==> src/rtl/mem_arbiter.sv <==
// Arbiter sharing one single-port, fixed-latency memory between the instruction
// fetch requester (I) and the data requester (D). D has priority, but after
// D_STREAK consecutive D grants taken while I was waiting, I is served once.
// A flush (i_cancel) drops a pending fetch or silences the ack of one in flight.
module mem_arbiter #(
  parameter int unsigned ADDR_W   = 16,
  parameter int unsigned DATA_W   = 16,
  parameter int unsigned LAT      = 4,
  parameter int unsigned D_STREAK = 3
) (
  input  logic              clk,
  input  logic              rst_n,
  input  logic              i_req,
  input  logic [ADDR_W-1:0] i_addr,
  input  logic              i_cancel,
  output logic              i_ack,
  output logic [DATA_W-1:0] i_rdata,
  input  logic              d_req,
  input  logic              d_wr,
  input  logic [ADDR_W-1:0] d_addr,
  input  logic [DATA_W-1:0] d_wdata,
  output logic              d_ack,
  output logic [DATA_W-1:0] d_rdata,
  output logic              mem_en,
  output logic              mem_wr,
  output logic [ADDR_W-1:0] mem_addr,
  output logic [DATA_W-1:0] mem_wdata,
  input  logic [DATA_W-1:0] mem_rdata,
  output logic              busy
);

  localparam int unsigned CNT_W    = $clog2(LAT + 1);
  localparam int unsigned STREAK_W = $clog2(D_STREAK + 1);

  localparam logic [CNT_W-1:0]    CntLast   = CNT_W'(LAT);
  localparam logic [STREAK_W-1:0] StreakMax = STREAK_W'(D_STREAK);

  typedef enum logic [1:0] {
    StIdle,
    StBusyI,
    StBusyD
  } state_e;

  state_e              state_q, state_d;
  logic [CNT_W-1:0]    cnt_q, cnt_d;
  logic [STREAK_W-1:0] streak_q, streak_d;
  logic                cancel_q, cancel_d;
  logic                wr_q, wr_d;
  logic [ADDR_W-1:0]   addr_q, addr_d;
  logic [DATA_W-1:0]   wdata_q, wdata_d;

  logic i_eff;
  logic grant_d;
  logic grant_i;
  logic last_cycle;

  // A fetch flushed in the same cycle is not a candidate for the grant.
  assign i_eff      = i_req && !i_cancel;
  assign grant_d    = (state_q == StIdle) && d_req && !(i_eff && (streak_q == StreakMax));
  assign grant_i    = (state_q == StIdle) && i_eff && !grant_d;
  assign last_cycle = (cnt_q == CntLast);

  // Next-state, latency counter, starvation streak and latched transaction fields.
  always_comb begin
    state_d  = state_q;
    cnt_d    = cnt_q;
    streak_d = streak_q;
    cancel_d = cancel_q;
    wr_d     = wr_q;
    addr_d   = addr_q;
    wdata_d  = wdata_q;

    case (state_q)
      StIdle: begin
        cnt_d    = '0;
        cancel_d = 1'b0;
        if (grant_d) begin
          state_d = StBusyD;
          wr_d    = d_wr;
          addr_d  = d_addr;
          wdata_d = d_wdata;
        end else if (grant_i) begin
          state_d = StBusyI;
          wr_d    = 1'b0;
          addr_d  = i_addr;
          wdata_d = '0;
        end
      end
      StBusyI: begin
        // The memory op always runs to completion; only the ack is suppressed.
        if (i_cancel) begin
          cancel_d = 1'b1;
        end
        if (last_cycle) begin
          state_d  = StIdle;
          cnt_d    = '0;
          cancel_d = 1'b0;
        end else begin
          cnt_d = cnt_q + 1'b1;
        end
      end
      StBusyD: begin
        if (last_cycle) begin
          state_d = StIdle;
          cnt_d   = '0;
        end else begin
          cnt_d = cnt_q + 1'b1;
        end
      end
      default: begin
        state_d = StIdle;
        cnt_d   = '0;
      end
    endcase

    // Streak only measures D grants taken while I is actually waiting.
    if (!i_req || grant_i) begin
      streak_d = '0;
    end else if (grant_d && (streak_q != StreakMax)) begin
      streak_d = streak_q + 1'b1;
    end
  end

  // State register with synchronous active-low reset.
  always_ff @(posedge clk) begin
    if (!rst_n) begin
      state_q  <= StIdle;
      cnt_q    <= '0;
      streak_q <= '0;
      cancel_q <= 1'b0;
      wr_q     <= 1'b0;
      addr_q   <= '0;
      wdata_q  <= '0;
    end else begin
      state_q  <= state_d;
      cnt_q    <= cnt_d;
      streak_q <= streak_d;
      cancel_q <= cancel_d;
      wr_q     <= wr_d;
      addr_q   <= addr_d;
      wdata_q  <= wdata_d;
    end
  end

  // Strobes are gated by rst_n so a transaction being abandoned never acks.
  always_comb begin
    busy      = (state_q != StIdle);
    mem_en    = rst_n && busy && (cnt_q == '0);
    mem_wr    = wr_q;
    mem_addr  = addr_q;
    mem_wdata = wdata_q;
    d_ack     = rst_n && (state_q == StBusyD) && last_cycle;
    i_ack     = rst_n && (state_q == StBusyI) && last_cycle && !cancel_q && !i_cancel;
    i_rdata   = i_ack ? mem_rdata : '0;
    d_rdata   = d_ack ? mem_rdata : '0;
  end

  ack_exclusive_a : assert property (@(posedge clk) disable iff (!rst_n) !(i_ack && d_ack));
  cnt_range_a     : assert property (@(posedge clk) disable iff (!rst_n) cnt_q <= CntLast);

endmodule

==> config.mk <==
export PLATFORM = ihp-sg13g2
export DESIGN_NAME = mem_arbiter
export DESIGN_NICKNAME = d
export VERILOG_FILES = /design/src/rtl/mem_arbiter.sv
export SDC_FILE = /design/constraint.sdc
export NUM_CORES = 1
export LEC_CHECK = 0
export CAP_MARGIN = 25
export CORE_MARGIN = 20
export CORE_UTILIZATION = 45
export DETAILED_ROUTE_END_ITERATION = 8
export DONT_BUFFER_PORTS = 1
export PLACE_DENSITY = 0.63
export RECOVER_POWER = 25
export SETUP_SLACK_MARGIN = 0.1
export SKIP_LAST_GASP = 1
export SLEW_MARGIN = 25
export SYNTH_ARGS = -nofsm -noshare
export SYNTH_HDL_FRONTEND = slang
export SYNTH_SLANG_ARGS = --single-unit
==> constraint.sdc <==
create_clock -name clk -period 1 [get_ports clk]
set_input_delay 0.05 -clock clk [delete_from_list [all_inputs] [get_ports clk]]
set_output_delay 0.05 -clock clk [all_outputs]
set_load 0.02 [all_outputs]
==> results of run 1 <==
-- how the worst max path moves through the flow --
stage,from,cells after the start,to,slack (ps)
after floorplan,cnt_q[1],5,i_rdata[10],10
after global placement,state_q[1],6,mem_wdata[15],-10
after detailed placement,state_q[1],6,mem_addr[13],-30
after CTS,cnt_q[0],7,d_rdata[14],-180
after global routing,cnt_q[0],6,i_rdata[11],-270
final,cnt_q[0],7,d_rdata[14],-170
-- through the flow --
stage	cell area, um2	total power, mW	setup TNS (ps)	hold WS (ps)	utilization (%)
after floorplan	4540	2.78	0	157	-
after global placement	4690	2.88	-50.8	161	53.9
after detailed placement	4690	2.88	-240	165	53.9
after CTS	5820	3.79	-5370	33.9	66.8
after global routing	6070	4.00	-11050	28.9	69.7
final	6070	3.85	-5550	48.3	69.7
-- synth_stat cells --
| cell type | number |
|---|---|
| xnor2_1 | 1 |
| and2_1 | 32 |
| nor2_2 | 3 |
| a21oi_2 | 1 |
| nor2b_1 | 4 |
| nor4_2 | 1 |
| nand2_2 | 1 |
| o21ai_1 | 34 |
| and3_1 | 17 |
| dfrbpq_1 | 41 |
| buf_2 | 5 |
| tiehi | 1 |
| nor2_1 | 7 |
| nor4_1 | 1 |
| a22oi_1 | 2 |
| a21oi_1 | 52 |
| a221oi_1 | 1 |
| nand3_1 | 19 |
| nand2_1 | 22 |
| nand2b_1 | 1 |
| a21o_1 | 1 |
| mux2_1 | 1 |
| inv_1 | 5 |
| buf_8 | 2 |
| inv_4 | 1 |
| nor3_1 | 3 |
| nor3_2 | 1 |
| buf_1 | 14 |
-- registers in the layout, summed over array words and instances (netlist names) --
signal / count
mem_addr: 16
mem_wdata: 16
cnt_q: 3
state_q: 2
streak_q: 2
cancel_q: 1
mem_wr: 1
-- per-layer routing --
| metal | track usage, % | up-vias | share of wire [%] | wire length [um] |
|---|---|---|---|---|
| Metal5 | 0 | - | 0.39 | 46 |
| Metal4 | 0.283 | 2 | 3.8 | 441 |
| Metal3 | 12.2 | 76 | 41 | 4830 |
| Metal2 | 22.3 | 1051 | 54 | 6330 |
| Metal1 | - | 1219 | - | - |
-- power groups by stage --
stage / registers (mW) / clock network [mW] / logic [mW]
floorplan: 2.51 / 0 / 0.269
global placement: 2.54 / 0 / 0.341
detailed placement: 2.54 / 0 / 0.345
CTS: 2.51 / 0.757 / 0.524
global route: 2.51 / 0.819 / 0.666
finish: 2.50 / 0.732 / 0.613
-- worst max-delay path: stages (launching register included) --
cell      delay (ps)
dfrbpq_2         190
nor2_2            60
nand3_1          120
buf_1            100
nor3_2           110
buf_8            110
buf_8             70
and2_2           130
-- timing repair --
| item | CTS | global route |
|---|---|---|
| resized for setup | 45 | 23 |
| endpoints found under the setup margin | 69 | 74 |
| endpoints found under the hold margin | 39 | 0 |
| pin swaps | 44 | 20 |
| hold buffers | 37 | 0 |
| setup buffers | 17 | 7 |
-- cell families (layout without fill, tap and decap cells) --
| logic type | after synthesis | in the layout | share of synthesized area, % |
|---|---|---|---|
| simple gates | 112 | 112 | 25.2 |
| compound gates | 91 | 91 | 20.2 |
| flops | 41 | 41 | 48.1 |
| buf+inv | 27 | 128 | 5.56 |
| other cells | 1 | 41 | 0.174 |
| xor+xnor | 1 | 1 | 0.347 |
| mux | 1 | 1 | 0.434 |
-- area by class of cell --
class,instances,area (um2),area share [%]
timing repair buffer,106,1490,24.5
multi-input combinational,205,2060,34.0
sequential,41,2020,33.2
inverter,6,38.1,0.628
clock buffer,9,131,2.15
tie,41,298,4.90
clock inverter,7,38.1,0.628
==> results.toml, run 1 <==
[clocking]
cts_buffers = 9
clk_latency_ps = 220
cts_tree = "built"
clkTransAtPathRegs_ps = 40
ctsHtreeMaxLevel = 3
clk_path_buf_depth = 2
clock_sink_count = 41
cts_root_buffer = "buf_4"

[synthesis]
yosys_warnings = 1
synth-seq-cells = 41
synth_area_um2 = 4180
synth_area_per_cell_um2 = 15.3
synth_cell_type_count = 28
netlist_top_cells_area = "dfrbpq_1 (48%), a21oi_1 (11%), o21ai_1 (7.4%)"
synth_top_area_share_pct = 48.1
yosysSeqAreaShare_pct = 48.1
yosysTopAreaCell = "dfrbpq_1"
syn_inst = 274

[pwr]
p_switching_uw = 784
irDropWorstVdd_mv = 5.90
comb_power_share_pct = 15.9
p_int_mw = 3.06
switching_share_pct = 20.4
power_density_nw_per_um2 = 634
leakagePower_nw = 219
seqPwrFrac_pct = 65.0
clock_power_share_pct = 19.0

[sta]
max_freq_ghz = 0.854
tightest_slew_ps = 234
hold_violations = 0
rsz0062_at_grt = "true"
drv_fanout = 0
slew_violations = 0
finalSetupViolCount = 59
finalWorstSetupSlack_ps = -171
slew_headroom_pct = 90.7
period_minus_slack_ps = 1170
final.period_utilization_pct = 117
clock_skew_ps = 3.39

[run_status]
status = "finished, violations left"
violations = "negative setup slack"

[worst_setup_path]
endpoint_kind = "output pin"
r2r-start = "state_q[1]"
crit_type = "register to output pin"
worstReg2RegEnd = "mem_addr[13]"
start_kind = "register"
critPathMaxFanout = 8
r2r_slack_ps = -40
critPathRequiredTime_ps = 950
cp.arrival_ps = 1120
reg2reg_depth = 7

[floorplanning]
initial_core_util_pct = 48.0
die_area_um2 = 18600
num_tap_cells = 0
ios = 139
rows = 24
core_region_area_um2 = 8710
chipWidth_um = 136
fp.dieH_um = 136

[place]
place_ws_ps = -32.9
io_buffer_count = 0
place_inst = 335
dpl.hpwl_mm = 8.49
place.gp.congestion = 0.523

[layout]
diodes = 0
drive_above_1_share_pct = 24.6
mostFrequentLayoutCell = "a21oi_1"
area_growth_pct = 45.2
fillers = 396
nets = 480
instances_no_fill = 415
final_cell_mix = "a21oi_1 (44), tiehi (41), dfrbpq_1 (37), dlygate4sd3_1 (37), o21ai_1 (34)"

[global_routing]
grt_pass1_vias = 2331
grt_max_degree = 20
grt_overflow = 0
antenna_found_initial = 0
grt_pass1_wl_mm = 16.8
grt_usage_pct = 8.38

[routing]
drc = 0
drt_iter0_markers = 173
ant_nets = 0
via_count = 2348
drt-vias-per-instance = 5.66
drtPass1Iterations = 4
drt-total-wl_mm = 11.6
avgRoutedWirePerCell_um = 28.1

[worst_hold_path]
whs_path_depth = 3
holdPathEnd = "mem_addr[7]"
min_from = "d_req"
hp-class = "input port to register"

[flow_run]
cap_violations = 0
(Power assumes the default switching activity.)
==> inputs of run 2 (changes only) <==
- ABC_AREA: not set -> 1
- BUFFER_PORTS_ARGS: not set -> -buffer_cell sg13g2_buf_2
- CORE_UTILIZATION: 45 -> 43
- DONT_BUFFER_PORTS: 1 -> not set
- PLACE_DENSITY: 0.63 -> 0.78
==> run 2 against run 1 <==
The run still ends with negative setup slack unresolved. Cell area increased by 21%. Hold slack got worse by 38 ps. Clock-buffer cell count unchanged. Clock power increased by 3.1%. Critical endpoint is now mem_addr[0]. Largest cell class is now non-clock buffers.
==> results.toml, run 2 <==
[sta]
rsz0062_at_grt = "true"
period_minus_slack_ps = 1220
tightest_slew_ps = 195
slew_violations = 0
drv_fanout = 0
clock_skew_ps = 7.01
finalWorstSetupSlack_ps = -219
hold_violations = 0
max_freq_ghz = 0.820
timing.hold.ws_ps = 10.6
final.period_utilization_pct = 122
setup_tns_ps = -8360
slew_headroom_pct = 92.2
finalSetupViolCount = 73

[clocking]
clk_latency_ps = 230
clk_path_buf_depth = 2
cts_root_buffer = "buf_4"
ctsHtreeMaxLevel = 3
clock_sink_count = 41
cts_buffers = 9
cts_tree = "built"
clkTransAtPathRegs_ps = 40

[synthesis]
yosysMostFrequentCell = "nor2_1"
yosys_warnings = 1
ys.flop_type = "dfrbpq_1"
syn_inst = 304
synth_area_per_cell_um2 = 14.2
synth-seq-cells = 41
synth_area_um2 = 4300
yosysSeqAreaShare_pct = 46.7
synthSimpleGateAreaFrac_pct = 32.0
yosysTopAreaCell = "dfrbpq_1"
synth_top_area_share_pct = 46.7
synth.area.mux_share_pct = 0
synth_common_cells = "nor2_1 (54), dfrbpq_1 (41), inv_1 (40), nand2_1 (28), nor2b_1 (23)"
synth_comb_area_leader = "simple AND/OR/NAND/NOR gates"
synth_xor_area_share_pct = 0.337
synth_compound_area_share_pct = 9.43
netlist_top_cells_area = "dfrbpq_1 (47%), nor2_1 (9.1%), inv_1 (5.1%)"
synth_cell_type_count = 25

[floorplanning]
initial_core_util_pct = 45.6
ios = 139
rows = 25
num_tap_cells = 0
fp.dieH_um = 140
core_region_area_um2 = 9430
die_area_um2 = 19600
chipWidth_um = 140

[global_routing]
antenna_found_initial = 0
grt_overflow = 0
grt_pass1_wl_mm = 18.4
grt_max_degree = 9
grt_usage_pct = 8.51
grt_pass1_vias = 2763

[run_status]
violations = "negative setup slack"
status = "finished, violations left"

[worst_setup_path]
critical-path-top-delay-family = "buffers and inverters"
endpoint_kind = "register"
path_cells = "buf_1 -> buf_2 -> nor2_2 -> buf_1 -> nand3_1 -> buf_4 -> buf_16 -> nand2_2 -> nand2_1 -> nor2b_2 -> nor2b_2"
crit_type = "register to register"
critical_path.startpoint = "state_q[1]"
max_stage_delay_ps = 210
r2r-start = "state_q[1]"
critPathMaxFanout = 7
critPathRequiredTime_ps = 1120
crit_slowest_cell = "dfrbpq_2"
path_buf_inv = 5
cp.arrival_ps = 1340
start_kind = "register"

[place]
place.gp.congestion = 0.599
io_buffer_count = 138
dpl.hpwl_mm = 9.46
place_inst = 494

[layout]
fillers = 405
multi_input_area_um2 = 2040
final_cell_mix = "buf_2 (132), inv_1 (45), tiehi (41), buf_1 (40), nor2_2 (38)"
area_growth_pct = 70.2
diodes = 0
mostFrequentLayoutCell = "buf_2"
regArea_um2 = 2020
instances_no_fill = 556
nets = 621
drive_above_1_share_pct = 49.3

[routing]
drt-total-wl_mm = 14.0
drc = 0
drt_iter0_markers = 175
drt-vias-per-instance = 5.14
via_count = 2857
ant_nets = 0
avgRoutedWirePerCell_um = 25.2
drtPass1Iterations = 5

[worst_hold_path]
min_from = "d_wdata[8]"
hp-class = "input port to register"

[flow_run]
cap_violations = 0

[pwr]
leakagePower_nw = 201
irDropWorstVdd_mv = 7.60
power_density_nw_per_um2 = 573
run 2: area by class of cell:
| cell class | instances | area share [%] |
|---|---|---|
| Clock inverter | 7 | 0.520 |
| Timing Repair Buffer | 215 | 34.5 |
| Tie cell | 41 | 4.06 |
| Multi-Input combinational cell | 199 | 27.8 |
| Clock buffer | 9 | 1.78 |
| Sequential cell | 41 | 27.6 |
| Inverter | 44 | 3.77 |
run 2: logic make-up after synthesis:
family / count (synthesis)
AO/OA/AOI/OAI: 41
buffers and inverters: 63
XOR/XNOR: 1
AND/OR/NAND/NOR: 157
flip-flops: 41
other: 1
run 2: timing repair:
action | 4_1_cts | 5_1_grt
setup endpoints to repair | 69 | 74
hold endpoints to repair | 9 | 2
setup buffers | 29 | 6
pin swaps | 12 | 17
resized for setup | 72 | 75
hold buffers | 9 | 2
run 2: power breakdown:
group	internal, mW	switching (mW)
clock network	0.352	0.403
registers	2.37	0.0450
logic	0.540	0.479
run 2: metrics by stage:
stage          area [um2]  total power, mW  worst slack (ps)  utilization [%]
3_5_place_dp         5850             3.13             -65.6             62.0
3_3_place_gp         5850             3.11             -44.1             62.0
5_1_grt              7320             4.35              -257             77.6
2_1_floorplan        4590             2.88              65.1                -
4_1_cts              6720             4.01              -107             71.2
6_report             7320             4.19              -219             77.6
run 2: worst min-delay path, cell delays in order:
cell     delay, ps
buf_2           60
a22oi_1         60
nor2_1          40
run 2: per-layer routing:
layer | track usage, % | routed length [um]
Metal2 | 22.9 | 7770
Metal3 | 12.5 | 5510
Metal5 | 0 | 12
Metal4 | 0 | 716
run 2: path summary, 6_finish.rpt:
check                               endpoint  slack, ps  cells past startpoint
worst max-delay path             mem_addr[0]       -220                     11
worst min-delay path            mem_wdata[8]         10                      3
worst max register to register   mem_addr[0]       -220                     11
worst min register to register      cnt_q[0]        300                      1
==> inputs of run 3 (changes only) <==
- REMOVE_ABC_BUFFERS: not set -> 1
==> run 3 against run 2 <==
The flow still finishes with violations (negative setup slack). Hold slack improved by 6.0 ps. Die area unchanged. Flip-flop and latch count is the same. Clock-buffer cell count is the same. Largest power group unchanged.
==> results.toml, run 3 (synthesized netlist as in run 2, its figures left out) <==
[place]
place.gp.congestion = 0.607
placed_area_um2 = 5860
io_buffer_count = 138
dpl.hpwl_mm = 9.86

[sta]
slew_violations = 0
clock_skew_ps = 6.98
tightest_slew_ps = 225
finalSetupViolCount = 66
slew_headroom_pct = 91.0
rsz0062_at_grt = "true"
hold_violations = 0
final.period_utilization_pct = 120
drv_fanout = 0
period_minus_slack_ps = 1200
finalWorstSetupSlack_ps = -202
max_freq_ghz = 0.832
setup_tns_ps = -6970
timing.hold.ws_ps = 16.6

[routing]
via_count = 2905
drt-total-wl_mm = 14.4
drc = 0
drt_iter0_markers = 210
avgRoutedWirePerCell_um = 26.0
drt-vias-per-instance = 5.26
ant_nets = 0
drtPass1Iterations = 4

[floorplanning]
num_tap_cells = 0
initial_core_util_pct = 45.6
rows = 25
die_area_um2 = 19600
ios = 139
chipWidth_um = 140
fp.dieH_um = 140
core_region_area_um2 = 9430

[clocking]
clock_sink_count = 41
ctsHtreeMaxLevel = 3
cts_buffers = 9
clkTransAtPathRegs_ps = 50
clk_latency_ps = 240
clk_path_buf_depth = 2
cts_root_buffer = "buf_4"
cts_tree = "built"

[worst_setup_path]
critPathMaxFanout = 8
crit_type = "register to output pin"
r2r_slack_ps = -120
critPathRequiredTime_ps = 950
cp.arrival_ps = 1150
start_kind = "register"
endpoint_kind = "output pin"

[pwr]
power_density_nw_per_um2 = 563
irDropWorstVdd_mv = 5.37
leakagePower_nw = 198

[layout]
final_cell_mix = "buf_2 (125), inv_1 (46), tiehi (41), buf_1 (39), nor2_2 (36)"
finish.instance_area_um2 = 7480
area_growth_pct = 73.9
fillers = 381
mostFrequentLayoutCell = "buf_2"
diodes = 0
drive_above_1_share_pct = 52.9
nets = 617

[run_status]
violations = "negative setup slack"
status = "finished, violations left"

[global_routing]
grt_usage_pct = 8.50
antenna_found_initial = 0
grt_pass1_vias = 2714
grt_overflow = 0
grt_pass1_wl_mm = 18.3
grt_max_degree = 9

[worst_hold_path]
hp-class = "input port to register"

[flow_run]
cap_violations = 0
==> run 3: timing repair <==
action                                 CTS  global route
pin swaps                               15            17
hold buffers                             9             3
gates resized for setup                 75            92
setup endpoints to repair               65            72
setup buffers                           15            13
endpoints found under the hold margin    9             3
==> run 3: per-stage QoR <==
stage          instances  util [%]  power [mW]  setup slack, ps
2_1_floorplan        325         -        2.81             -581
3_3_place_gp         496      62.2        3.11             64.3
3_5_place_dp         496      62.2        3.13             16.6
4_1_cts              536      71.1        4.06             -144
5_1_grt              552      79.3        4.36             -280
6_report             552      79.3        4.21             -202
==> run 3: path summary, 6_finish.rpt <==
kind,start,end,depth (start not counted)
max,cnt_q[0],i_rdata[5],8
min,d_wdata[12],mem_wdata[12],3
max reg2reg,state_q[0],mem_wdata[2],9
min reg2reg,cancel_q,cancel_q,2
==> run 3: layout make-up <==
| type | instances | area, um2 | share of cell area [%] |
|---|---|---|---|
| timing repair buffer | 211 | 2570 | 34.4 |
| multi-input combinational | 199 | 2150 | 28.7 |
| sequential | 41 | 2020 | 27.0 |
| tie | 41 | 298 | 3.98 |
| inverter | 44 | 270 | 3.61 |
| clock buffer | 9 | 131 | 1.75 |
| clock inverter | 7 | 38.1 | 0.509 |
==> run 3: power breakdown <==
| group | internal (mW) | switching [mW] | total, mW |
|---|---|---|---|
| clock network | 0.352 | 0.412 | 0.764 |
| registers | 2.38 | 0.0453 | 2.42 |
| logic | 0.533 | 0.496 | 1.03 |
| total | 3.26 | 0.953 | 4.21 |
==> run 3: layer usage <==
metal / track usage, % / vias up / wire [um]
Metal5: 0 / - / 0
Metal4: 0.0716 / 0 / 763
Metal3: 13.2 / 123 / 5790
Metal2: 21.8 / 1334 / 7810
Metal1: - / 1448 / -
==> run 3: worst max-delay path, stage by stage (launching register included) <==
cell      delay [ps]
dfrbpq_2         200
nor2_2            60
nand3_1          130
buf_1            110
nor2_2            90
inv_4             50
buf_8             90
nor2_2            80
buf_8            100
